This design was run with modified .lib files in place of the original ASAP7 PDK's. Gate delays, capacitances and power were changed (see the excerpt below), so these are not the results of the original ASAP7. The PDK's .lef, .gds and wire RC files are unchanged.

## config.mk

```make
export PLATFORM = asap7
export DESIGN_NAME = reg_seq_ctrl
export DESIGN_NICKNAME = d
export VERILOG_FILES = /design/src/rtl/reg_seq_ctrl_pkg.sv /design/src/rtl/reg_seq_ctrl_arith.sv /design/src/rtl/reg_seq_ctrl.sv
export SDC_FILE = /design/constraint.sdc
export NUM_CORES = 1
export LEC_CHECK = 0
export BUFFER_PORTS_ARGS = -buffer_cell BUFx2_ASAP7_75t_R
export CORE_ASPECT_RATIO = 0.8
export CORE_MARGIN = 1
export CORE_UTILIZATION = 45
export CORNER = TC
export DETAILED_ROUTE_END_ITERATION = 8
export HOLD_SLACK_MARGIN = 10.0
export PLACE_DENSITY = 0.79
export SLEW_MARGIN = 20
export SYNTH_ARGS = -nofsm -noshare
export SYNTH_HDL_FRONTEND = slang
export SYNTH_SLANG_ARGS = --single-unit
export TC_NLDM_LIB_FILES = /design/modified/asap7sc7p5t_AO_RVT_TT_nldm_211120.lib /design/modified/asap7sc7p5t_INVBUF_RVT_TT_nldm_220122.lib /design/modified/asap7sc7p5t_OA_RVT_TT_nldm_211120.lib /design/modified/asap7sc7p5t_SIMPLE_RVT_TT_nldm_211120.lib /design/modified/asap7sc7p5t_SEQ_RVT_TT_nldm_220123.lib
```

## constraint.sdc

```tcl
# times in ps, capacitances in fF
create_clock -name clk -period 440 [get_ports clk]
set_input_delay 88 -clock clk [delete_from_list [all_inputs] [get_ports clk]]
set_output_delay 88 -clock clk [all_outputs]
set_load 0.5 [all_outputs]
```

## src/rtl/reg_seq_ctrl_pkg.sv

```systemverilog
// Shared types and constants for the register/PC sequencer and its adder.
package reg_seq_pkg;

  localparam int DATA_W = 10;
  localparam int JUMP_DEFAULT_OFF = 16;

  typedef enum logic [2:0] {
    OP_NOP  = 3'd0,
    OP_INCR = 3'd1,
    OP_DECR = 3'd2,
    OP_JIZR = 3'd3,
    OP_JNZR = 3'd4
  } op_e;

  typedef enum logic [1:0] {
    S_IDLE = 2'd0,
    S_REG  = 2'd1,
    S_PCU  = 2'd2
  } state_e;

  // Unused encodings 5-7 behave as NOP.
  function automatic op_e op_decode(input logic [2:0] code);
    case (code)
      3'd1:    op_decode = OP_INCR;
      3'd2:    op_decode = OP_DECR;
      3'd3:    op_decode = OP_JIZR;
      3'd4:    op_decode = OP_JNZR;
      default: op_decode = OP_NOP;
    endcase
  endfunction

  function automatic logic op_needs_reg(input op_e op);
    op_needs_reg = (op == OP_INCR) || (op == OP_DECR);
  endfunction

endpackage

```

## src/rtl/reg_seq_ctrl_arith.sv

```systemverilog
// Shared adder: +1, -1, or +jump offset (2*v, or 16 when v is zero).
module reg_arithmetic
  import reg_seq_pkg::*;
#(
  parameter int WIDTH = DATA_W
) (
  input  logic [WIDTH-1:0] x,
  input  logic [2:0]       v,
  input  logic             incr,
  input  logic             decr,
  input  logic             jizr,
  input  logic             jnzr,
  output logic [WIDTH-1:0] res
);

  logic [WIDTH-1:0] off;

  always_comb begin
    off = (v != 3'd0) ? WIDTH'({v, 1'b0}) : WIDTH'(JUMP_DEFAULT_OFF);
    res = x;
    if (jizr || jnzr) begin
      res = x + off;
    end else if (incr) begin
      res = x + WIDTH'(1);
    end else if (decr) begin
      res = x - WIDTH'(1);
    end
  end

endmodule

```

## src/rtl/reg_seq_ctrl.sv

```systemverilog
// Op sequencer owning the PC; one shared adder serves register updates (REG)
// and PC updates (PCU). Handshake: an op transfers on any cycle with op_valid && op_ready.
module reg_seq_ctrl
  import reg_seq_pkg::*;
#(
  parameter int              WIDTH    = DATA_W,
  parameter int              NREG     = 8,
  parameter logic [WIDTH-1:0] RESET_PC = '0,
  localparam int             RSEL_W   = $clog2(NREG)
) (
  input  logic              clk,
  input  logic              reset,
  input  logic              op_valid,
  output logic              op_ready,
  input  logic [2:0]        op_code,
  input  logic [RSEL_W-1:0] op_rsel,
  input  logic [2:0]        op_v,
  input  logic              stall,
  output logic [RSEL_W-1:0] reg_raddr,
  input  logic [WIDTH-1:0]  reg_rdata,
  output logic              reg_we,
  output logic [RSEL_W-1:0] reg_waddr,
  output logic [WIDTH-1:0]  reg_wdata,
  output logic [WIDTH-1:0]  pc,
  output logic              done,
  output logic              res_zero,
  output state_e            dbg_state
);

  state_e            state;
  op_e               op_q;
  op_e               op_in;
  logic [RSEL_W-1:0] rsel_q;
  logic [2:0]        v_q;
  logic [WIDTH-1:0]  pc_q;
  logic              res_zero_q;

  logic              accept;
  logic              in_reg;
  logic              in_pcu;
  logic              taken;

  logic [WIDTH-1:0]  ax;
  logic              a_incr;
  logic              a_decr;
  logic              a_jizr;
  logic              a_jnzr;
  logic [WIDTH-1:0]  ares;

  assign op_in    = op_decode(op_code);
  assign in_reg   = (state == S_REG);
  assign in_pcu   = (state == S_PCU);
  assign op_ready = (state == S_IDLE || state == S_PCU) && !stall;
  assign accept   = op_valid && op_ready;

  assign reg_raddr = rsel_q;
  assign reg_waddr = rsel_q;
  assign reg_wdata = ares;
  // Gated by reset so an op aborted in REG never reaches the register file.
  assign reg_we    = in_reg && !stall && !reset;
  assign done      = in_pcu && !stall && !reset;
  assign pc        = pc_q;
  assign res_zero  = res_zero_q;
  assign dbg_state = state;

  assign taken = ((op_q == OP_JIZR) && (reg_rdata == '0)) ||
                 ((op_q == OP_JNZR) && (reg_rdata != '0));

  // Operand mux: REG feeds the register value, PCU feeds the PC.
  always_comb begin
    ax     = pc_q;
    a_incr = 1'b0;
    a_decr = 1'b0;
    a_jizr = 1'b0;
    a_jnzr = 1'b0;
    if (in_reg) begin
      ax     = reg_rdata;
      a_incr = (op_q == OP_INCR);
      a_decr = (op_q == OP_DECR);
    end else if (in_pcu) begin
      if (taken) begin
        a_jizr = (op_q == OP_JIZR);
        a_jnzr = (op_q == OP_JNZR);
      end else begin
        a_incr = 1'b1;
      end
    end
  end

  reg_arithmetic #(.WIDTH(WIDTH)) u_arith (
    .x    (ax),
    .v    (v_q),
    .incr (a_incr),
    .decr (a_decr),
    .jizr (a_jizr),
    .jnzr (a_jnzr),
    .res  (ares)
  );

  always_ff @(posedge clk) begin
    if (reset) begin
      state      <= S_IDLE;
      op_q       <= OP_NOP;
      rsel_q     <= '0;
      v_q        <= '0;
      pc_q       <= RESET_PC;
      res_zero_q <= 1'b0;
    end else if (!stall) begin
      if (accept) begin
        op_q   <= op_in;
        rsel_q <= op_rsel;
        v_q    <= op_v;
      end
      case (state)
        S_IDLE: begin
          if (accept) begin
            state <= op_needs_reg(op_in) ? S_REG : S_PCU;
          end
        end
        S_REG: begin
          res_zero_q <= (ares == '0);
          state      <= S_PCU;
        end
        S_PCU: begin
          pc_q <= ares;
          if (accept) begin
            state <= op_needs_reg(op_in) ? S_REG : S_PCU;
          end else begin
            state <= S_IDLE;
          end
        end
        default: state <= S_IDLE;
      endcase
    end
  end

endmodule

```

## asap7_excerpts/config.mk

```make
# From asap7/config.mk (excerpt)
# The design's config.mk overrides what is set with ?=.
export DONT_USE_CELLS          = *x1p*_ASAP7* *xp*_ASAP7*
export DONT_USE_CELLS          += SDF* ICG*
export MIN_ROUTING_LAYER       ?= M2
export MIN_CLK_ROUTING_LAYER   ?= M4
export MAX_ROUTING_LAYER       ?= M7
```

## asap7_excerpts/tech.lef

```lef
# From asap7/lef/asap7_tech_1x_201209.lef (excerpt)
LAYER M1
  TYPE ROUTING ;
  DIRECTION VERTICAL ;
  PITCH 0.036 ;
  WIDTH 0.018 ;
END M1
LAYER M2
  TYPE ROUTING ;
  DIRECTION HORIZONTAL ;
  WIDTH 0.018 ;
  PITCH 0.045 0.036 ;
END M2
LAYER M3
  TYPE ROUTING ;
  DIRECTION VERTICAL ;
  PITCH 0.036 ;
  WIDTH 0.018 ;
END M3
LAYER M4
  TYPE ROUTING ;
  DIRECTION HORIZONTAL ;
  PITCH 0.048 ;
  WIDTH 0.024 ;
END M4
LAYER M5
  TYPE ROUTING ;
  DIRECTION VERTICAL ;
  PITCH 0.048 ;
  WIDTH 0.024 ;
END M5
LAYER M6
  TYPE ROUTING ;
  DIRECTION HORIZONTAL ;
  PITCH 0.064 ;
  WIDTH 0.032 ;
END M6
LAYER M7
  TYPE ROUTING ;
  DIRECTION VERTICAL ;
  PITCH 0.064 ;
  WIDTH 0.032 ;
  TYPE ROUTING ;
  DIRECTION VERTICAL ;
END M7
# From asap7/lef/asap7sc7p5t_28_R_1x_220121a.lef (excerpt)
SITE asap7sc7p5t
  CLASS CORE ;
  SIZE 0.054 BY 0.270 ;
END asap7sc7p5t
```

## asap7_excerpts/setRC.tcl

```tcl
# From asap7/setRC.tcl (excerpt)
# Resistance in kohm and capacitance in fF, per um of wire. Final timing uses extracted values instead.
set_layer_rc -layer M2 -resistance 4.62311E-02 -capacitance 1.84542E-01
set_layer_rc -layer M3 -resistance 3.63251E-02 -capacitance 1.53955E-01
set_layer_rc -layer M4 -resistance 2.03083E-02 -capacitance 1.89434E-01
set_layer_rc -layer M5 -resistance 1.93005E-02 -capacitance 1.71593E-01
set_layer_rc -layer M6 -resistance 1.18619E-02 -capacitance 1.76146E-01
set_layer_rc -layer M7 -resistance 1.25311E-02 -capacitance 1.47030E-01
set_wire_rc -signal -resistance 3.23151E-02 -capacitance 1.73323E-01
set_wire_rc -clock -resistance 5.13971E-02 -capacitance 1.44549E-01
```

## asap7_excerpts/modified/cells.lib

```liberty
/* Modified .lib (not the original ASAP7 values) */
/* Excerpt of the modified library that the flow read. It holds, for a selection of cell families,
   the type with the most instances after synthesis of run 1. Some cells of the worst setup path
   after layout of run 1 are included. Some of that path's arcs have their delay table, with only
   the index points near the path's slews and loads. Where several tables fit an arc's edges, the
   slowest sets its delay; tables that set no delay on this path are left out. The other tables are
   samples, cut to their first index points. All files have the units and conditions of the first.
   Everything else is left out. */
/* /design/modified/asap7sc7p5t_AO_RVT_TT_nldm_211120.lib (modified) */
library (asap7sc7p5t_AO_RVT_TT_nldm_211120) {
  delay_model : table_lookup;
  capacitive_load_unit (1,ff);
  leakage_power_unit : "1pW";
  time_unit : "1ps";
  voltage_unit : "1V";
  input_threshold_pct_fall : 50;
  input_threshold_pct_rise : 50;
  nom_voltage : 0.7;
  output_threshold_pct_fall : 50;
  output_threshold_pct_rise : 50;
  slew_lower_threshold_pct_fall : 10;
  slew_lower_threshold_pct_rise : 10;
  slew_upper_threshold_pct_fall : 90;
  slew_upper_threshold_pct_rise : 90;
  lu_table_template (delay_template_7x7_x1) {
    variable_1 : input_net_transition;
    variable_2 : total_output_net_capacitance;
  }
  cell (AO21x1_ASAP7_75t_R) {
    area : 0.08748;
    leakage_power () {
      value : 106.773;
    }
    pin (Y) {
      direction : output;
      function : "(A1 * A2) + (B)";
    }
    pin (A1) {
      direction : input;
      capacitance : 0.567145;
      rise_capacitance : 0.567145;
      fall_capacitance : 0.558429;
    }
    pin (A2) {
      direction : input;
      capacitance : 0.58142;
      rise_capacitance : 0.58142;
      fall_capacitance : 0.581002;
    }
    pin (B) {
      direction : input;
      capacitance : 0.582152;
      rise_capacitance : 0.5758;
      fall_capacitance : 0.582152;
    }
  }
  cell (AOI221x1_ASAP7_75t_R) {
    area : 0.20412;
    pin (Y) {
      direction : output;
      function : "(!A1 * !B1 * !C) + (!A1 * !B2 * !C) + (!A2 * !B1 * !C) + (!A2 * !B2 * !C)";
      timing () {
        related_pin : "A1";
        timing_sense : negative_unate;
        timing_type : combinational;
        when : "(A2 * !B1 * !B2 * !C)";
        cell_fall (delay_template_7x7_x1) {
          index_1 ("20, 40, 80");
          index_2 ("0.72, 1.44, 2.88");
          values ( \
            "22.3901, 27.2391, 36.484", \
            "29.2618, 34.5034, 43.5511", \
            "38.8788, 45.8951, 57.5306" \
          );
        }
      }
    }
    pin (A1) {
      direction : input;
      capacitance : 0.899923;
      rise_capacitance : 0.882881;
      fall_capacitance : 0.899923;
    }
    pin (A2) {
      direction : input;
      capacitance : 0.852171;
      rise_capacitance : 0.843323;
      fall_capacitance : 0.852171;
    }
    pin (B1) {
      direction : input;
      capacitance : 0.899599;
      rise_capacitance : 0.886908;
      fall_capacitance : 0.899599;
    }
    pin (B2) {
      direction : input;
      capacitance : 0.857927;
      rise_capacitance : 0.851598;
      fall_capacitance : 0.857927;
    }
    pin (C) {
      direction : input;
      capacitance : 0.886639;
      rise_capacitance : 0.886639;
      fall_capacitance : 0.885888;
    }
  }
}
/* /design/modified/asap7sc7p5t_INVBUF_RVT_TT_nldm_220122.lib (modified) */
library (asap7sc7p5t_INVBUF_RVT_TT_nldm_211120) {
  lu_table_template (delay_template_7x7_x1) {
    variable_1 : input_net_transition;
    variable_2 : total_output_net_capacitance;
  }
  power_lut_template (power_template_7x7_x1) {
    variable_1 : input_transition_time;
    variable_2 : total_output_net_capacitance;
  }
  cell (BUFx2_ASAP7_75t_R) {
    area : 0.0729;
    leakage_power () {
      value : 90.0412;
    }
    pin (Y) {
      direction : output;
      function : "A";
      internal_power () {
        related_pin : "A";
        rise_power (power_template_7x7_x1) {
          index_1 ("5, 10");
          index_2 ("1.44, 2.88");
          values ( \
            "0.252, 0.264051", \
            "0.246715, 0.257765" \
          );
        }
      }
    }
    pin (A) {
      direction : input;
      capacitance : 0.544965;
      rise_capacitance : 0.544965;
      fall_capacitance : 0.544915;
    }
  }
  cell (BUFx3_ASAP7_75t_R) {
    area : 0.08748;
    pin (Y) {
      direction : output;
      function : "A";
      timing () {
        related_pin : "A";
        timing_sense : positive_unate;
        timing_type : combinational;
        cell_rise (delay_template_7x7_x1) {
          index_1 ("10, 20, 40");
          index_2 ("1.44, 2.88");
          values ( \
            "20.0164, 22.8186", \
            "23.8672, 26.6416", \
            "29.9837, 32.8407" \
          );
        }
      }
    }
    pin (A) {
      direction : input;
      capacitance : 0.642182;
      rise_capacitance : 0.642182;
      fall_capacitance : 0.642157;
    }
  }
  cell (INVx1_ASAP7_75t_R) {
    area : 0.04374;
    leakage_power () {
      value : 37.8575;
    }
    pin (Y) {
      direction : output;
      function : "!A";
      timing () {
        related_pin : "A";
        timing_sense : negative_unate;
        timing_type : combinational;
        cell_fall (delay_template_7x7_x1) {
          index_1 ("5, 10, 20");
          index_2 ("0.72, 1.44");
          values ( \
            "6.66575, 9.3198", \
            "8.56145, 11.2772", \
            "11.2178, 14.8455" \
          );
        }
      }
    }
    pin (A) {
      direction : input;
      capacitance : 0.681921;
      rise_capacitance : 0.681921;
      fall_capacitance : 0.681612;
    }
  }
}
/* /design/modified/asap7sc7p5t_OA_RVT_TT_nldm_211120.lib (modified) */
library (asap7sc7p5t_OA_RVT_TT_nldm_211120) {
  lu_table_template (delay_template_7x7_x1) {
    variable_1 : input_net_transition;
    variable_2 : total_output_net_capacitance;
  }
  power_lut_template (power_template_7x7_x1) {
    variable_1 : input_transition_time;
    variable_2 : total_output_net_capacitance;
  }
  cell (OA211x2_ASAP7_75t_R) {
    area : 0.11664;
    leakage_power () {
      value : 85.5608;
    }
    pin (Y) {
      direction : output;
      function : "(A1 * B * C) + (A2 * B * C)";
      internal_power () {
        related_pin : "C";
        when : "(!A1 * A2 * B)";
        rise_power (power_template_7x7_x1) {
          index_1 ("5, 10, 20");
          index_2 ("1.44, 2.88");
          values ( \
            "0.180626, 0.18656", \
            "0.178735, 0.184801", \
            "0.177387, 0.182989" \
          );
        }
      }
    }
    pin (A1) {
      direction : input;
      capacitance : 0.37095;
      rise_capacitance : 0.367173;
      fall_capacitance : 0.37095;
    }
    pin (A2) {
      direction : input;
      capacitance : 0.39285;
      rise_capacitance : 0.392655;
      fall_capacitance : 0.39285;
    }
    pin (B) {
      direction : input;
      capacitance : 0.299297;
      rise_capacitance : 0.299297;
      fall_capacitance : 0.294537;
    }
    pin (C) {
      direction : input;
      capacitance : 0.307385;
      rise_capacitance : 0.307385;
      fall_capacitance : 0.300851;
    }
  }
  cell (OA21x2_ASAP7_75t_R) {
    area : 0.10206;
    pin (Y) {
      direction : output;
      function : "(A1 * B) + (A2 * B)";
      timing () {
        related_pin : "A1";
        timing_sense : positive_unate;
        timing_type : combinational;
        cell_rise (delay_template_7x7_x1) {
          index_1 ("5, 10, 20");
          index_2 ("2.88, 5.76");
          values ( \
            "30.1495, 37.9372", \
            "31.9968, 39.7749", \
            "35.9562, 43.748" \
          );
        }
      }
    }
    pin (A1) {
      direction : input;
      capacitance : 0.42156;
      rise_capacitance : 0.41583;
      fall_capacitance : 0.42156;
    }
    pin (A2) {
      direction : input;
      capacitance : 0.444517;
      rise_capacitance : 0.443782;
      fall_capacitance : 0.444517;
    }
    pin (B) {
      direction : input;
      capacitance : 0.435217;
      rise_capacitance : 0.435217;
      fall_capacitance : 0.429484;
    }
  }
}
/* /design/modified/asap7sc7p5t_SIMPLE_RVT_TT_nldm_211120.lib (modified) */
library (asap7sc7p5t_SIMPLE_RVT_TT_nldm_211120) {
  lu_table_template (delay_template_7x7_x1) {
    variable_1 : input_net_transition;
    variable_2 : total_output_net_capacitance;
  }
  cell (AND3x1_ASAP7_75t_R) {
    area : 0.08748;
    leakage_power () {
      value : 84.6384;
    }
    pin (Y) {
      direction : output;
      function : "(A * B * C)";
    }
    pin (A) {
      direction : input;
      capacitance : 0.55437;
      rise_capacitance : 0.553756;
      fall_capacitance : 0.55437;
    }
    pin (B) {
      direction : input;
      capacitance : 0.519834;
      rise_capacitance : 0.519834;
      fall_capacitance : 0.508635;
    }
    pin (C) {
      direction : input;
      capacitance : 0.519153;
      rise_capacitance : 0.519153;
      fall_capacitance : 0.50692;
    }
  }
  cell (AND4x1_ASAP7_75t_R) {
    area : 0.10206;
    pin (Y) {
      direction : output;
      function : "(A * B * C * D)";
      timing () {
        related_pin : "A";
        timing_sense : positive_unate;
        timing_type : combinational;
        cell_rise (delay_template_7x7_x1) {
          index_1 ("5, 10, 20");
          index_2 ("1.44, 2.88, 5.76");
          values ( \
            "25.9707, 31.9222, 42.3399", \
            "26.9632, 32.8708, 43.2901", \
            "29.1573, 35.0885, 45.5121" \
          );
        }
      }
    }
    pin (A) {
      direction : input;
      capacitance : 0.558943;
      rise_capacitance : 0.557855;
      fall_capacitance : 0.558943;
    }
    pin (B) {
      direction : input;
      capacitance : 0.51937;
      rise_capacitance : 0.51937;
      fall_capacitance : 0.508699;
    }
    pin (C) {
      direction : input;
      capacitance : 0.516346;
      rise_capacitance : 0.516346;
      fall_capacitance : 0.503925;
    }
    pin (D) {
      direction : input;
      capacitance : 0.533712;
      rise_capacitance : 0.533712;
      fall_capacitance : 0.521514;
    }
  }
  cell (FAx1_ASAP7_75t_R) {
    area : 0.20412;
    leakage_power () {
      value : 91.2413;
    }
    pin (CON) {
      direction : output;
      function : "(!A * !B) + (!A * !CI) + (!B * !CI)";
      timing () {
        related_pin : "A";
        timing_sense : negative_unate;
        timing_type : combinational;
        when : "(B * !CI)";
        cell_rise (delay_template_7x7_x1) {
          index_1 ("10, 20");
          index_2 ("0.72, 1.44");
          values ( \
            "30.5192, 38.8623", \
            "34.7182, 43.0509" \
          );
        }
      }
    }
    pin (SN) {
      direction : output;
      function : "(A * B * !CI) + (A * !B * CI) + (!A * B * CI) + (!A * !B * !CI)";
    }
    pin (A) {
      direction : input;
      capacitance : 1.90004;
      rise_capacitance : 1.89622;
      fall_capacitance : 1.90004;
    }
    pin (B) {
      direction : input;
      capacitance : 2.07658;
      rise_capacitance : 2.07569;
      fall_capacitance : 2.07658;
    }
    pin (CI) {
      direction : input;
      capacitance : 1.55424;
      rise_capacitance : 1.55199;
      fall_capacitance : 1.55424;
    }
  }
  cell (NAND2x1_ASAP7_75t_R) {
    area : 0.08748;
    leakage_power () {
      value : 60.2154;
    }
    pin (Y) {
      direction : output;
      function : "(!A) + (!B)";
      timing () {
        related_pin : "A";
        timing_sense : negative_unate;
        timing_type : combinational;
        cell_rise (delay_template_7x7_x1) {
          index_1 ("5, 10");
          index_2 ("0.72, 1.44");
          values ( \
            "9.23562, 11.8738", \
            "10.7623, 13.4871" \
          );
        }
      }
    }
    pin (A) {
      direction : input;
      capacitance : 0.722834;
      rise_capacitance : 0.722834;
      fall_capacitance : 0.696399;
    }
    pin (B) {
      direction : input;
      capacitance : 0.722942;
      rise_capacitance : 0.721855;
      fall_capacitance : 0.722942;
    }
  }
  cell (NOR2x1_ASAP7_75t_R) {
    area : 0.08748;
    leakage_power () {
      value : 64.009;
    }
    pin (Y) {
      direction : output;
      function : "(!A * !B)";
      timing () {
        related_pin : "B";
        timing_sense : negative_unate;
        timing_type : combinational;
        cell_fall (delay_template_7x7_x1) {
          index_1 ("10, 20, 40");
          index_2 ("1.44, 2.88");
          values ( \
            "10.6184, 15.1292", \
            "13.6474, 18.2776", \
            "18.0084, 24.108" \
          );
        }
      }
    }
    pin (A) {
      direction : input;
      capacitance : 0.851156;
      rise_capacitance : 0.819182;
      fall_capacitance : 0.851156;
    }
    pin (B) {
      direction : input;
      capacitance : 0.864603;
      rise_capacitance : 0.864603;
      fall_capacitance : 0.862503;
    }
  }
  cell (OR3x1_ASAP7_75t_R) {
    area : 0.08748;
    leakage_power () {
      value : 72.1141;
    }
    pin (Y) {
      direction : output;
      function : "(A) + (B) + (C)";
      timing () {
        related_pin : "A";
        timing_sense : positive_unate;
        timing_type : combinational;
        cell_rise (delay_template_7x7_x1) {
          index_1 ("5, 10, 20");
          index_2 ("0.72, 1.44, 2.88");
          values ( \
            "12.3734, 15.2195, 20.6281", \
            "13.9318, 16.7725, 22.1896", \
            "16.6055, 19.4531, 24.8762" \
          );
        }
      }
    }
    pin (A) {
      direction : input;
      capacitance : 0.632915;
      rise_capacitance : 0.632915;
      fall_capacitance : 0.630671;
    }
    pin (B) {
      direction : input;
      capacitance : 0.591776;
      rise_capacitance : 0.579665;
      fall_capacitance : 0.591776;
    }
    pin (C) {
      direction : input;
      capacitance : 0.592082;
      rise_capacitance : 0.578841;
      fall_capacitance : 0.592082;
    }
  }
  cell (XNOR2x2_ASAP7_75t_R) {
    area : 0.16038;
    leakage_power () {
      value : 165.576;
    }
    pin (Y) {
      direction : output;
      function : "(A * B) + (!A * !B)";
      timing () {
        related_pin : "A";
        timing_sense : negative_unate;
        timing_type : combinational;
        when : "!B";
        cell_rise (delay_template_7x7_x1) {
          index_1 ("20, 40");
          index_2 ("1.44, 2.88, 5.76");
          values ( \
            "35.4346, 39.0047, 45.4975", \
            "39.8577, 43.4385, 49.9374" \
          );
        }
      }
    }
    pin (A) {
      direction : input;
      capacitance : 0.807304;
      rise_capacitance : 0.803766;
      fall_capacitance : 0.807304;
    }
    pin (B) {
      direction : input;
      capacitance : 0.780489;
      rise_capacitance : 0.780489;
      fall_capacitance : 0.693689;
    }
  }
}
/* /design/modified/asap7sc7p5t_SEQ_RVT_TT_nldm_220123.lib (modified) */
library (asap7sc7p5t_SEQ_RVT_TT_nldm_220123) {
  lu_table_template (delay_template_7x7) {
    variable_1 : input_net_transition;
    variable_2 : total_output_net_capacitance;
  }
  power_lut_template (passive_power_template_7x1) {
    variable_1 : input_transition_time;
  }
  cell (DFFHQNx1_ASAP7_75t_R) {
    area : 0.2916;
    leakage_power () {
      value : 130.95;
    }
    pin (QN) {
      direction : output;
      function : "IQN";
      timing () {
        related_pin : "CLK";
        timing_sense : non_unate;
        timing_type : rising_edge;
        cell_fall (delay_template_7x7) {
          index_1 ("40, 80");
          index_2 ("0.72, 1.44, 2.88");
          values ( \
            "59.407, 64.945, 73.757", \
            "67.5773, 73.1457, 81.9626" \
          );
        }
      }
    }
    pin (CLK) {
      direction : input;
      capacitance : 0.370294;
      rise_capacitance : 0.370084;
      fall_capacitance : 0.370294;
      internal_power () {
        when : "(!D * !QN)";
        fall_power (passive_power_template_7x1) {
          index_1 ("5, 10");
          values ( \
            "0.550884, 0.547589" \
          );
        }
      }
    }
    pin (D) {
      direction : input;
      capacitance : 0.435881;
      rise_capacitance : 0.435881;
      fall_capacitance : 0.433451;
    }
    ff (IQN,IQNN) {
      clocked_on : "CLK";
      next_state : "!D";
    }
  }
}
```

# results with the modified .lib
Yosys cells after proc, flatten, opt, wreduce, memory -nomap -nowiden
Cells that the tools add are included.
Operators by class
  $add $sub $neg: 3
  eq/ne operators: 13
  mux-type cells: 20
  bitwise gates (word level): 1
  reduce and logical (&&, ||, !) cells: 23
Operators with widths (count)
  $mux W10: 4
  $logic_not A10 Y1: 2
  $eq A3 B2 Y1 const B: 5
  $pmux W3 S4: 1
  $add A10 B1 Y10 const B: 1
  $add A10 B10 Y10: 1
  $mux W1: 10
  $reduce_bool A10 Y1: 1
  $sub A10 B1 Y10 const B: 1
  $eq A3 B1 Y1 const B: 3
  $logic_and A1 B1 Y1: 8
  $reduce_and A2 Y1: 4
  $eq A3 B3 Y1 const B: 2
  $mux W2: 3
  $pmux W2 S3: 1
  $mux W5: 1
  $logic_or A1 B1 Y1: 4
  $reduce_bool A3 Y1: 1
  $eq A2 B1 Y1 const B: 1
  $eq A2 B2 Y1 const B: 1
  $logic_not A1 Y1: 2
  $logic_not A2 Y1: 1
  $ne A2 B2 Y1 const B: 1
  $not A1 Y1: 1
Storage, ports and cells
  flip-flop bits (word level): 22
  output and inout bits: 32
  word-level logic and storage cells: 66

Logic depth before layout (Yosys ltp)
Gate-level depths: netlist of run 1.
  word-level depth: 9
  gate-level depth with buffers: 13
  mapped depth without buffers: 11

Hierarchy
From an unflattened synthesis of run 1, not the netlist that was laid out.
Unflattened totals
  cells, all modules: 241
  area total of the unflattened synthesis: 27.002 um2
By module, submodules not included
  reg_seq_ctrl: times used 1, cells an instance 171, area an instance 18.983 um2, seq. area each 6.415 um2
  reg_arithmetic: times used 1, cells an instance 70, area an instance 8.019 um2, seq. area each 0.000 um2

Least setup slack after synthesis of run 1
OpenSTA, ideal clock, no wires.
  path type: register to output
  start: register state[0], in the netlist dbg_state[0]
  end: output reg_wdata[9]
  data arrival time: 399.3 ps
  required time: 352.0 ps
  path slack: -47.3 ps
  stages on the path, launching flop included: 12
  cell sequence: DFFHQNx1 > INVx2 > BUFx6f > AND4x1 > NOR2x1 > FAx1 > OA21x2 > MAJx2 > OA21x2 > AO22x1 > XOR2x1 > INVx2
On the way
  cells in the longest elaborated chain, start to end: 6
  elaborated cells on any way between the ends: 17
RTL lines
  start: declaration: RTL line reg_seq_ctrl.sv:30  | state_e state;
  start signal: assignment: RTL line reg_seq_ctrl.sv:117  | state <= op_needs_reg(op_in) ? S_REG : S_PCU;
  start signal: assignment: RTL line reg_seq_ctrl.sv:127  | state <= op_needs_reg(op_in) ? S_REG : S_PCU;
  $eq A2 B1 Y1: RTL line reg_seq_ctrl.sv:51  | assign in_reg = (state == S_REG);
  $mux W10: RTL line reg_seq_ctrl.sv:76  | if (in_reg) begin
  $sub A10 B1 Y10: RTL line reg_seq_ctrl_arith.sv:26  | res = x - WIDTH'(1);
  $mux W10: RTL line reg_seq_ctrl_arith.sv:25  | end else if (decr) begin
  $mux W10: RTL line reg_seq_ctrl_arith.sv:23  | end else if (incr) begin
  $mux W10 *: RTL line reg_seq_ctrl_arith.sv:21  | if (jizr || jnzr) begin
  end: declaration: RTL line reg_seq_ctrl.sv:23  | output logic [WIDTH-1:0] reg_wdata,
Mark *: on every way between the ends. The rest lies on a longest branch, timed or not.

Worst setup path after layout of run 1
  start: register v_q[0]
  end: output reg_wdata[7]
On the way
  cells in the longest elaborated chain, start to end: 4
RTL lines
  start: declaration: RTL line reg_seq_ctrl.sv:34  | logic [2:0] v_q;
  start signal: assignment: RTL line reg_seq_ctrl.sv:112  | v_q <= op_v;
  $reduce_bool A3 Y1: RTL line reg_seq_ctrl_arith.sv:19  | off = (v != 3'd0) ? WIDTH'({v, 1'b0}) : WIDTH'(JUMP_DEFAULT_OFF);
  $mux W5 *: RTL line reg_seq_ctrl_arith.sv:19
  $add A10 B10 Y10 *: RTL line reg_seq_ctrl_arith.sv:22  | res = x + off;
  $mux W10 *: RTL line reg_seq_ctrl_arith.sv:21
Marks and branches as above.

The excerpt's cells in the synthesized netlist of run 1
Cells by type
  INVx1: count 37, area 1.618 um2
  BUFx2: count 24, area 1.750 um2
  DFFHQNx1: count 22, area 6.415 um2
  OA211x2: count 21, area 2.449 um2
  NAND2x1: count 19, area 1.662 um2
  AND3x1: count 18, area 1.575 um2
  OR3x1: count 13, area 1.137 um2
  NOR2x1: count 12, area 1.050 um2
  AO21x1: count 11, area 0.962 um2
  XNOR2x2: count 9, area 1.443 um2
  OA21x2: count 9, area 0.919 um2
  AND4x1: count 6, area 0.612 um2
  BUFx3: count 3, area 0.262 um2
  AOI221x1: count 1, area 0.204 um2
  FAx1: count 1, area 0.204 um2
  other types (25): count 61, area 6.940 um2
  all cells: count 267, area 29.204 um2

Worst setup path after layout of run 1, arc by arc
Extracted parasitics: loads include the wires, and delays are computed at the effective capacitance, not at the whole load.
Start of the path
  path type: register to output
  launch clock arrival: 55.5 ps
Arcs
  DFFHQNx1: timing arc CLK to QN, transitions rise to fall, wire delay to the input 0.0 ps, input transition 40.4 ps, output load 1.92 fF, cell delay 67.9 ps
  INVx2: timing arc A to Y, transitions fall to rise, wire delay to the input 0.1 ps, input transition 30.7 ps, output load 1.99 fF, cell delay 16.4 ps
  BUFx3: timing arc A to Y, transitions rise to rise, wire delay to the input 0.1 ps, input transition 18.8 ps, output load 1.22 fF, cell delay 22.9 ps
  AND4x1: timing arc A to Y, transitions rise to rise, wire delay to the input 0.1 ps, input transition 9.6 ps, output load 1.91 fF, cell delay 28.7 ps
  NOR2x1: timing arc B to Y, transitions rise to fall, wire delay to the input 0.2 ps, input transition 21.5 ps, output load 2.07 fF, cell delay 16.0 ps
  FAx1: timing arc A to CON, transitions fall to rise, wire delay to the input 0.2 ps, input transition 19.7 ps, output load 1.29 fF, cell delay 41.2 ps
  OA21x2: timing arc B to Y, transitions rise to rise, wire delay to the input 0.1 ps, input transition 67.8 ps, output load 1.06 fF, cell delay 39.7 ps
  MAJx2: timing arc C to Y, transitions rise to rise, wire delay to the input 0.1 ps, input transition 14.2 ps, output load 0.45 fF, cell delay 33.2 ps
  OA21x2: timing arc A1 to Y, transitions rise to rise, wire delay to the input 0.0 ps, input transition 13.6 ps, output load 3.04 fF, cell delay 33.7 ps
  AOI221x1: timing arc A1 to Y, transitions rise to fall, wire delay to the input 0.4 ps, input transition 23.5 ps, output load 0.93 fF, cell delay 25.0 ps
  XNOR2x2: timing arc A to Y, transitions fall to rise, wire delay to the input 0.1 ps, input transition 29.7 ps, output load 2.52 fF, cell delay 40.1 ps
  INVx1: timing arc A to Y, transitions rise to fall, wire delay to the input 0.5 ps, input transition 18.9 ps, output load 0.80 fF, cell delay 11.3 ps
  BUFx3: timing arc A to Y, transitions fall to fall, wire delay to the input 0.1 ps, input transition 11.6 ps, output load 0.73 fF, cell delay 20.8 ps
At the end point
  data arrival time: 454.3 ps
  required time: 352.0 ps
  path slack: -102.3 ps

# results with the modified .lib
==> results of run 1 <==
## cell usage in the layout (no fill, tap or decap), types with 2 or more instances in the layout
| cell | netlist | final |
|---|---|---|
| AO21x1 | 11 | 11 |
| BUFx3 | 3 | 52 |
| AO221x2 | 2 | 2 |
| OR2x2 | 8 | 8 |
| INVx2 | 7 | 10 |
| OR4x1 | 5 | 5 |
| BUFx2 | 24 | 51 |
| BUFx6f | 4 | 3 |
| AND4x1 | 6 | 5 |
| NOR2x1 | 12 | 12 |
| AND2x2 | 9 | 9 |
| AOI22x1 | 2 | 2 |
| OA211x2 | 21 | 21 |
| OAI21x1 | 3 | 4 |
| OR3x1 | 13 | 13 |
| DFFHQNx1 | 22 | 22 |
| OA21x2 | 9 | 9 |
| AO32x1 | 2 | 2 |
| AND3x1 | 18 | 18 |
| XNOR2x2 | 9 | 9 |
| INVx1 | 37 | 35 |
| NAND2x1 | 19 | 18 |
| AND5x1 | 3 | 3 |
## cell usage after synthesis, types with 2 or more instances
master / count
NAND2x1: 19
AO221x2: 2
AND4x1: 6
OA21x2: 9
AND2x2: 9
NOR2x1: 12
BUFx3: 3
OR3x1: 13
AND5x1: 3
OA211x2: 21
AO21x1: 11
INVx2: 7
DFFHQNx1: 22
OAI21x1: 3
INVx1: 37
OR2x2: 8
AO32x1: 2
XNOR2x2: 9
OR4x1: 5
BUFx6f: 4
AO22x1: 2
AND3x1: 18
AOI22x1: 2
BUFx2: 24
## routing by layer
metal / share of wire [%] / up-vias / GRT usage, %
M7: 0 / - / 0
M6: 0 / 0 / 0
M5: 4.0 / 0 / 2.26
M4: 12 / 34 / 2.96
M3: 45 / 216 / 16.2
M2: 38 / 1359 / 19.6
M1: - / 1043 / -
## power groups by stage
stage / registers (uW) / logic [uW] / clock network (uW)
3_3_place_gp: 64.8 / 55.2 / 0
3_5_place_dp: 64.9 / 55.6 / 0
2_1_floorplan: 64.8 / 38.2 / 0
5_1_grt: 62.5 / 62.3 / 30.4
6_report: 62.3 / 59.9 / 28.0
4_1_cts: 62.3 / 57.9 / 28.6
## per-stage QoR
step | power (uW) | utilization (%) | hold WS, ps
floorplan | 103 | - | 79.5
CTS | 149 | 57.5 | 43.4
global placement | 120 | 56.0 | 85.1
finish | 150 | 59.0 | 43.7
detailed placement | 121 | 56.0 | 84.8
global route | 155 | 59.0 | 40.8
## critical path, delay by kind of cell, from the launching register on
kind	cells	cell delay [ps]
flops	1	68
compound gates	3	98
fa+ha+maj	2	74
xor+xnor	1	40
buf+inv	4	71
simple gates	2	45
## final cells by class
cell class | count | area [sq um] | area share (%)
timing repair buffer | 104 | 8.60 | 23.2
tap | 52 | 1.52 | 4.08
clock inverter | 1 | 0.0583 | 0.157
inverter | 44 | 2.06 | 5.54
clock buffer | 3 | 0.219 | 0.589
multi-input combinational | 170 | 18.3 | 49.2
sequential | 22 | 6.42 | 17.3
## worst paths after layout
path              cells after the start  slack [ps]     start            to
setup / recovery                     12        -102    v_q[0]  reg_wdata[7]
hold / removal                        2          44     reset       op_q[2]
setup reg to reg                     13          -1    v_q[0]         pc[7]
hold reg to reg                       3          86  res_zero      res_zero
## state kept, by name, summed over array words and instances, names as in the netlist
signal / count
res_zero: 1
pc: 10
v_q: 3
dbg_state: 2
reg_raddr: 3
op_q: 3
## cells by family (layout without fill, tap and decap cells)
| group | after synthesis | after routing | synth area share [%] |
|---|---|---|---|
| AOI/OAI and AO/OA | 60 | 61 | 24.3 |
| xor gates and xnor gates | 12 | 12 | 6.69 |
| adders and majority gates | 2 | 2 | 1.15 |
| buffers and inverters | 76 | 152 | 16.2 |
| DFF | 22 | 22 | 22.0 |
| and+or+nand+nor | 95 | 95 | 29.7 |
## timing repair
action / in CTS / in global routing
endpoints found under the hold margin: 0 / 0
setup buffers: 4 / 9
pin swaps: 7 / 18
cloned: 1 / 1
gates resized for setup: 8 / 7
setup endpoints to repair: 10 / 11
==> metrics, run 1 <==
Synth Instances 267; final hold viol count 0; Mapped Nets 291; max_cap viols 0; die area 101 sq um; Yosys top cell by area DFFHQNx1; worst hold path type in2reg; Die Wd 11.0 microns; # rows 26; Starting Density 46.4%; fin cells 396; DRC Markers 0; crit path cell chain INVx2, BUFx3, AND4x1, NOR2x1, FAx1, OA21x2, MAJx2, OA21x2, AOI221x1, XNOR2x2, INVx1, BUFx3; Max-slew headroom 62.7%; Reg power frac 41.5%; number of hold buffers added after cts 0; post-route clock period utilization 123%; GRT Util Overall 8.46%; total grt overflow 0; DR WL M4 87 microns; failing checks setup timing; ant diodes 0; Nets 369; I/O Pins 55; fmax 1840 MHz; Final WS setup -102 ps; Synth area leaders DFFHQNx1 22%, OA211x2 8.4%, BUFx2 6.0%; detailed-route via count 2652; mean post-synth cell area 0.109 sq um; Root Buffer BUFx2; # clock sinks 22; # placed instances 378; synthesized area 29.2 sq um; crit start category register; Worst Path Max Fanout 3; largest stage delay on the critical path 68 ps; Setup WS pre-CTS -47.2 ps; CORE AREA 62.9 sq um; TNS Setup -741 ps; Async S/R FF share, synth 0%; Sw Share 27.7%; post-synthesis cell type count 40; CTS tree built; largest net degree at the start of global routing 22; WL M2 269 microns; CP required 352 ps; first-iteration detailed-routing DRC count 64; router iterations before antenna repair 4; Clk Latency, worst-skew pair 56 ps; flops & latches, synth 22; global-route wire length before repair 1130 microns; Worst setup EP type output pin; DIE HEIGHT 9.21 microns; Tmin final 542 ps; CP max-delay cell DFFHQNx1; WS Path Type reg2out; Post-synth top flop DFFHQNx1; fin area 37.1 sq um; IO Port Bufs 54; filler instances 363; Lkg Pwr 0.0281 uW; sequential element share of the synthesized area 22.0%; max-slew violations 0; post-synth top area share 22.0%; number of global-route vias before repair 2427; htree depth 1; clock transition at the registers of the reported paths 40 ps; status complete, but fails checks; M3 routed WL 321 microns; PD cells 4050 nW/um^2; Via density 6.70; DP Area 35.3 sq um; Area Overhead vs Synth 27.1%; drt wl/cell 1.78 microns; post-route ant nets 0; Yosys warnings 1; clock buffer depth 2; HPWL reported at the end of detailed placement 570 microns; NetSw 41.6 uW; Worst Skew 4.26 ps; Placer Congestion 0.596; worst vdd ir 1.70 mV; Worst-Margin Slew 119 ps; Internal Dissipation 109 uW; fraction of layout cells with a size suffix above 1 53.5%; total CTS buffers 3; Critical Path AT 454 ps; Comb pwr share 39.9%; # setup viols final 11; RSZ-0062 raised after global routing true; Clk network pwr share 18.6%; Routed WL 706 microns
Note: power is estimated with default switching activity, not from simulation.
==> run 2: changes to the inputs <==
--- a/config.mk
+++ b/config.mk
@@ -7,7 +7,7 @@
 export LEC_CHECK = 0
 export BUFFER_PORTS_ARGS = -buffer_cell BUFx2_ASAP7_75t_R
 export CORE_ASPECT_RATIO = 0.8
-export CORE_MARGIN = 1
+export CORE_MARGIN = 2.5
 export CORE_UTILIZATION = 45
 export CORNER = TC
 export DETAILED_ROUTE_END_ITERATION = 8
# results with the modified .lib
==> run 2 against run 1 <==
The flow still finishes with violations (setup timing). Via count shrank 0.72%. Highest routed layer unchanged. Combinational power grew 3.7%. Maximum frequency grew 0.72%. Sequential share of layout area shrank 0.11 points. Routed wire length grew 15%. Flip-flop and latch count is the same. First-iteration DRC count grew 20%. Count of clock-buffer cells in the layout is the same. Critical path type unchanged. Non-clock buffer count grew 1. Clock skew grew 0.20 ps. Die area grew 69%.
==> metrics, run 2 (same netlist as run 1, synthesis figures left out) <==
status complete, but fails checks (unchanged); failing checks setup timing (unchanged); Critical Path AT 450 ps (was 454 ps); # rows 25 (was 26); max reg flops 10 (unchanged); PD cells 4080 nW/um^2 (was 4050 nW/um^2); CP max-delay cell DFFHQNx1 (unchanged); Critical Path End reg_wdata[8] (was reg_wdata[7]); number of global-route vias before repair 2479 (was 2427); number of hold buffers added after cts 0 (unchanged); CORE AREA 60.5 sq um (was 62.9 sq um); Clk Latency, worst-skew pair 57 ps (was 56 ps); Routed WL 810 microns (was 706 microns); DIE HEIGHT 12.2 microns (was 9.21 microns); largest stage delay on the critical path 82 ps (was 68 ps); Via density 6.67 (was 6.70); Die Wd 14.0 microns (was 11.0 microns); RSZ-0062 raised after global routing true (unchanged); ant diodes 0 (unchanged); Critical Path Start dbg_state[0] (was v_q[0]); # clock sinks 22 (unchanged); final core utilization 61.7% (was 59.0%); first-iteration detailed-routing DRC count 77 (was 64); die area 171 sq um (was 101 sq um); Worst Skew 4.46 ps (was 4.26 ps); # setup viols final 11 (unchanged); worst reg2reg path depth 12 (was 13); drt wl/cell 2.05 microns (was 1.78 microns); fmax 1860 MHz (was 1840 MHz); r2r endpoint res_zero (was pc[7]); final hold viol count 0 (unchanged); crit start category register (unchanged); I/O Pins 55 (unchanged); router iterations before antenna repair 2 (was 4); largest net degree at the start of global routing 22 (unchanged); worst vdd ir 1.46 mV (was 1.70 mV); Worst setup EP type output pin (unchanged); Nets 370 (was 369); htree depth 1 (unchanged); WS Path Type reg2out (unchanged); CTS tree built (unchanged); Hold Path Stages 2 (unchanged); DRC Markers 0 (unchanged); commonest non-fill, non-tap cell in the layout BUFx3 (unchanged); total CTS buffers 3 (unchanged); detailed-route via count 2633 (was 2652); Placer Congestion 0.583 (was 0.596); Lkg Pwr 0.0284 uW (was 0.0281 uW); CP required 352 ps (about the same); Area Overhead vs Synth 27.9% (was 27.1%); global-route wire length before repair 1240 microns (was 1130 microns); Max-slew headroom 61.8% (was 62.7%); Worst Path Max Fanout 10 (was 3); clock buffer depth 2 (unchanged); IO Port Bufs 54 (unchanged); clock transition at the registers of the reported paths 40 ps (about the same); post-route ant nets 0 (unchanged); max-slew violations 0 (unchanged); Root Buffer BUFx2 (unchanged); HPWL reported at the end of detailed placement 674 microns (was 570 microns); most frequent cells in the layout 51 x BUFx3, 50 x BUFx2, 36 x INVx1, 22 x DFFHQNx1, 21 x OA211x2 (was 52 x BUFx3, 51 x BUFx2, 35 x INVx1, 22 x DFFHQNx1, 21 x OA211x2); Starting Density 48.3% (was 46.4%); total grt overflow 0 (unchanged); post-route clock period utilization 122% (was 123%); Hold WS 44.0 ps (was 43.7 ps); Tmin final 538 ps (was 542 ps); crit path cell chain BUFx3, OA21x2, OA33x2, AO32x1, OA211x2, AOI22x1, XNOR2x2, INVx2, BUFx2 (was INVx2, BUFx3, AND4x1, NOR2x1, FAx1, OA21x2, MAJx2, OA21x2, AOI221x1, XNOR2x2, INVx1, BUFx3); Worst-Margin Slew 122 ps (was 119 ps); GRT Util Overall 5.61% (was 8.46%); r2r startpoint dbg_state[0] (was v_q[0]); fraction of layout cells with a size suffix above 1 53.6% (was 53.5%); max_cap viols 0 (unchanged); worst hold path type in2reg (unchanged); Worst R2R Setup Slack -0.2 ps (was -1 ps); Final WS setup -98.4 ps (was -102 ps)
-- run 2: worst min path at each step --
stage | end | from | slack (ps)
after CTS | dbg_state[0] | reset | 44
after detailed placement | op_q[2] | op_q[2] | 86
final | op_q[2] | reset | 44
after global routing | op_q[2] | reset | 42
after global placement | op_q[2] | op_q[2] | 85
after floorplan | res_zero | res_zero | 79
-- run 2: area by class of cell --
type / count / area [sq um]
clock buffers: 3 / 0.219
clock inverters: 1 / 0.0583
fillers: 382 / 23.2
inverters: 44 / 2.04
multi-input cells: 170 / 18.3
flip-flops and latches: 22 / 6.42
well taps: 50 / 1.46
repair buffers: 105 / 8.85
-- run 2: timing repair --
item	4_1_cts	5_1_grt
cloned	2	0
pin swaps	7	8
setup buffers	5	2
setup endpoints to repair	11	13
resized for setup	15	4
hold endpoints to repair	0	0
-- run 2: metrics by stage --
stage               area, sq um  TNS, ps  instances  setup WS [ps]  total power (uW)
floorplan                  29.2     -171        267          -39.1               103
global placement           36.0     -498        384          -55.3               123
detailed placement         36.0     -577        384          -60.5               124
CTS                        37.2     -754        394          -95.8               152
global route               37.4     -948        395           -112               157
finish                     37.4     -779        395          -98.4               153
-- run 2: where the power goes --
| group | internal [uW] | leakage [uW] | total [uW] | switching [uW] |
|---|---|---|---|---|
| clock network | 11.2 | 0.000173 | 28.1 | 16.9 |
| registers | 60.1 | 0.00279 | 62.3 | 2.16 |
| logic | 38.7 | 0.0255 | 62.1 | 23.4 |
| total | 110 | 0.0284 | 153 | 42.5 |
-- run 2: routing by layer --
metal,routed length (microns),share of wire [%],global-route usage (%)
M2,317,39,12.4
M3,370,46,10.9
M4,105,13,2.96
M5,16,2.0,0.824
M6,0,0,0
M7,0,0,0
-- run 2: worst max-delay path: cells and delay by family (launching register included) --
| kind | cells | cell delay, ps |
|---|---|---|
| AO/OA/AOI/OAI | 5 | 191 |
| flip-flops | 1 | 82 |
| buffers and inverters | 3 | 76 |
| XOR/XNOR | 1 | 43 |
==> run 3: changes to the inputs <==
--- a/config.mk
+++ b/config.mk
@@ -5,16 +5,18 @@
 export SDC_FILE = /design/constraint.sdc
 export NUM_CORES = 1
 export LEC_CHECK = 0
-export BUFFER_PORTS_ARGS = -buffer_cell BUFx2_ASAP7_75t_R
+export BUFFER_PORTS_ARGS = -buffer_cell BUFx3_ASAP7_75t_R
 export CORE_ASPECT_RATIO = 0.8
 export CORE_MARGIN = 2.5
 export CORE_UTILIZATION = 45
 export CORNER = TC
 export DETAILED_ROUTE_END_ITERATION = 8
 export HOLD_SLACK_MARGIN = 10.0
-export PLACE_DENSITY = 0.79
+export PLACE_DENSITY = 0.8
 export SLEW_MARGIN = 20
 export SYNTH_ARGS = -nofsm -noshare
 export SYNTH_HDL_FRONTEND = slang
+export SYNTH_HIERARCHICAL = 1
+export SYNTH_MINIMUM_KEEP_SIZE = 0
 export SYNTH_SLANG_ARGS = --single-unit
 export TC_NLDM_LIB_FILES = /design/modified/asap7sc7p5t_AO_RVT_TT_nldm_211120.lib /design/modified/asap7sc7p5t_INVBUF_RVT_TT_nldm_220122.lib /design/modified/asap7sc7p5t_OA_RVT_TT_nldm_211120.lib /design/modified/asap7sc7p5t_SIMPLE_RVT_TT_nldm_211120.lib /design/modified/asap7sc7p5t_SEQ_RVT_TT_nldm_220123.lib
# results with the modified .lib
==> run 3 against run 2 <==
The flow still finishes with violations (setup timing). Maximum frequency shrank 4.2%. Synthesized cell count shrank 9.7%. Setup slack lost 23 ps. Register-to-register slack lost 93 ps. Sequential power is essentially flat. Cell count shrank 9.9%. Non-clock buffer count shrank 8. Design area shrank 5.3%. Utilization grew 1.8 points. Global-route usage shrank 0.42 points. First-iteration DRC count shrank 51%. Combinational power shrank 6.1%. Critical endpoint is now reg_wdata[7]. Highest routed layer unchanged.
==> metrics, run 3 <==
status complete, but fails checks (unchanged); failing checks setup timing (unchanged); flops & latches, synth 22 (unchanged); worst vdd ir 1.12 mV (was 1.46 mV); die area 163 sq um (was 171 sq um); Lkg Pwr 0.0287 uW (was 0.0284 uW); Sw Share 25.5% (was 27.9%); Clk network pwr share 17.1% (was 18.4%); PD cells 4110 nW/um^2 (was 4080 nW/um^2); DR WL M4 109 microns (was 105 microns); r2r startpoint dbg_state[0] (unchanged); HPWL reported at the end of detailed placement 583 microns (was 674 microns); GRT Util Overall 5.19% (was 5.61%); Synth area leaders DFFHQNx1 24%, OA211x2 9.5%, BUFx2 8.1% (was DFFHQNx1 22%, OA211x2 8.4%, BUFx2 6.0%); CTS tree built (unchanged); detailed-route via count 2302 (was 2633); filler instances 314 (was 382); Critical Path AT 474 ps (was 450 ps); # rows 24 (was 25); Worst Skew 2.55 ps (was 4.46 ps); max reg flops 10 (unchanged); Tmin final 562 ps (was 538 ps); multi-input logic area 17.0 sq um (was 18.3 sq um); worst hold path type in2reg (unchanged); Yosys warnings 33 (was 1); clock transition at the registers of the reported paths 34 ps (was 40 ps); fmax 1780 MHz (was 1860 MHz); Hold WS 44.7 ps (was 44.0 ps); crit start category register (unchanged); Max-slew headroom 59.9% (was 61.8%); FF/Latch Area 6.42 sq um (unchanged); Clk Latency, worst-skew pair 53 ps (was 57 ps); CP max-delay cell DFFHQNx1 (unchanged); Worst Path Buf+Inv 3 (unchanged); ant diodes 0 (unchanged); global-route wire length before repair 1090 microns (was 1240 microns); Final WS setup -122 ps (was -98.4 ps); Routed WL 704 microns (was 810 microns); DIE HEIGHT 11.9 microns (was 12.2 microns); Reg power frac 42.8% (was 40.8%); max-slew violations 0 (unchanged); crit path cell chain INVx4, AND2x6, NOR2x2, AO21x2, AND2x4, FAx1, INVx1, MAJx3, AOI221x1, OA31x2, XNOR2x1, BUFx3 (was BUFx3, OA21x2, OA33x2, AO32x1, OA211x2, AOI22x1, XNOR2x2, INVx2, BUFx2); I/O Pins 55 (unchanged); Worst Path Max Fanout 6 (was 10); WS Path Type reg2out (unchanged); largest net degree at the start of global routing 22 (unchanged); M3 routed WL 331 microns (was 370 microns); htree depth 1 (unchanged); total CTS buffers 3 (unchanged); DRC Markers 0 (unchanged); Critical Path Start dbg_state[0] (unchanged); synthesized area 27.0 sq um (was 29.2 sq um); Post-synth top flop DFFHQNx1 (unchanged); Comb pwr share 40.1% (was 40.7%); RSZ-0062 raised after global routing true (unchanged); Die Wd 13.7 microns (was 14.0 microns); Yosys top cell by area DFFHQNx1 (unchanged); Area Overhead vs Synth 30.9% (was 27.9%); max_cap viols 0 (unchanged); CP required 352 ps (about the same); commonest non-fill, non-tap cell in the layout BUFx3 (unchanged); Starting Density 48.5% (was 48.3%); post-synthesis cell type count 35 (was 40); Setup WS pre-CTS -102 ps (was -60.5 ps); Internal Dissipation 108 uW (was 110 uW); Worst-Margin Slew 128 ps (was 122 ps); Synth Instances 241 (was 267); post-route ant nets 0 (unchanged); # setup viols final 14 (was 11); number of global-route vias before repair 2194 (was 2479); first-iteration detailed-routing DRC count 38 (was 77); Worst setup EP type output pin (unchanged); post-synth top area share 23.8% (was 22.0%); total grt overflow 0 (unchanged); NetSw 37.0 uW (was 42.5 uW); Placer Congestion 0.584 (was 0.583); largest stage delay on the critical path 74 ps (was 82 ps); most frequent cells in the layout 90 x BUFx3, 28 x INVx1, 22 x OA211x2, 22 x DFFHQNx1, 18 x NAND2x1 (was 51 x BUFx3, 50 x BUFx2, 36 x INVx1, 22 x DFFHQNx1, 21 x OA211x2); most common cell in the netlist BUFx2 (was INVx1); CORE AREA 55.6 sq um (was 60.5 sq um); uppermost layer routed M5 (unchanged); Async S/R FF share, synth 0% (unchanged); Mapped Nets 265 (was 291); mean post-synth cell area 0.112 sq um (was 0.109 sq um); clock buffer depth 2 (unchanged); hold path start reset (unchanged); Root Buffer BUFx2 (unchanged); crit-path leading delay family compound AO/OA/AOI/OAI gates (unchanged); # clock sinks 22 (unchanged); post-route clock period utilization 128% (was 122%); drt wl/cell 1.98 microns (was 2.05 microns); WL M2 250 microns (was 317 microns); router iterations before antenna repair 2 (unchanged); final hold viol count 0 (unchanged); number of hold buffers added after cts 0 (unchanged); IO Port Bufs 54 (unchanged); Nets 334 (was 370); fraction of layout cells with a size suffix above 1 55.8% (was 53.6%); sequential element share of the synthesized area 23.8% (was 22.0%); Via density 6.47 (was 6.67); most common library cells after synthesis 30 x BUFx2, 29 x INVx1, 22 x DFFHQNx1, 22 x OA211x2 (was 37 x INVx1, 24 x BUFx2, 22 x DFFHQNx1, 21 x OA211x2, 19 x NAND2x1)
==> run 3: cell count changes after synthesis, sizes merged, moves of 4 or more <==
cell  previous run  this run
AO21            11        18
OR4              5        11
AND3            18         8
OR3             13         6
NOR2            12        16
INV             44        30
OA21             9         4
==> run 3: path summary, 6_finish.rpt <==
kind                   to  slack [ps]  cells past startpoint
max          reg_wdata[7]        -122                     12
min          dbg_state[0]          45                      2
max reg2reg      res_zero         -94                     16
min reg2reg       op_q[2]          83                      3
==> run 3: layer usage <==
metal	global-route usage, %	vias up
M7	0	-
M3	10.7	154
M2	10.5	1202
M5	0.559	0
M4	3.36	17
M6	0	0
M1	-	929
==> run 3: timing repair <==
| item | 4_1_cts | 5_1_grt |
|---|---|---|
| pin swaps | 15 | 8 |
| setup buffers | 12 | 0 |
| gates cloned | 0 | 0 |
| endpoints found under the setup margin | 12 | 16 |
| resized for setup | 13 | 1 |
==> run 3: logic make-up (layout without fill, tap and decap cells) <==
kind of cell,count (synthesis),after routing,share of synthesized area [%]
simple gates,87,87,29.8
xor+xnor,12,12,7.18
compound gates,55,55,23.4
buf+inv,63,130,14.5
flops,22,22,23.8
fa+ha+maj,2,2,1.30
==> run 3: cell type report <==
cell class	count	area share [%]
clock buffers	3	0.619
inverters	30	3.88
multi-input cells	156	48.1
flip-flops and latches	22	18.1
well taps	48	3.96
repair buffers	97	25.3
==> run 3: worst register-to-register path, stage delays in order, from the launching register on <==
cell and delay [ps]:
DFFHQNx1 74, INVx4 14, AND2x6 24, NOR2x2 10
AO21x2 32, AND2x4 18, FAx1 40, INVx1 26
MAJx3 52, AOI221x1 31, AO21x1 28, XNOR2x2 41
BUFx3 24, OR4x1 37, OR4x1 32, NAND2x1 9
OA211x2 32
==> run 3: stage by stage <==
step	std cells	area (sq um)	setup TNS [ps]	util [%]	total power, uW
finish	356	35.4	-1078	63.5	145
global route	356	35.4	-1272	63.5	149
CTS	356	35.3	-1068	63.4	146
detailed placement	342	33.6	-858	60.3	119
global placement	342	33.6	-782	60.3	118
floorplan	241	27.5	-449	-	99.1
==> run 3: power by group through the flow <==
stage	Clock (uW)	Sequential, uW	Combinational (uW)
final	24.9	62.2	58.3
after floorplan	0	64.6	34.5
after global placement	0	64.7	53.7
after global routing	26.5	62.3	60.6
after CTS	25.2	62.2	58.5
after detailed placement	0	64.7	54.1
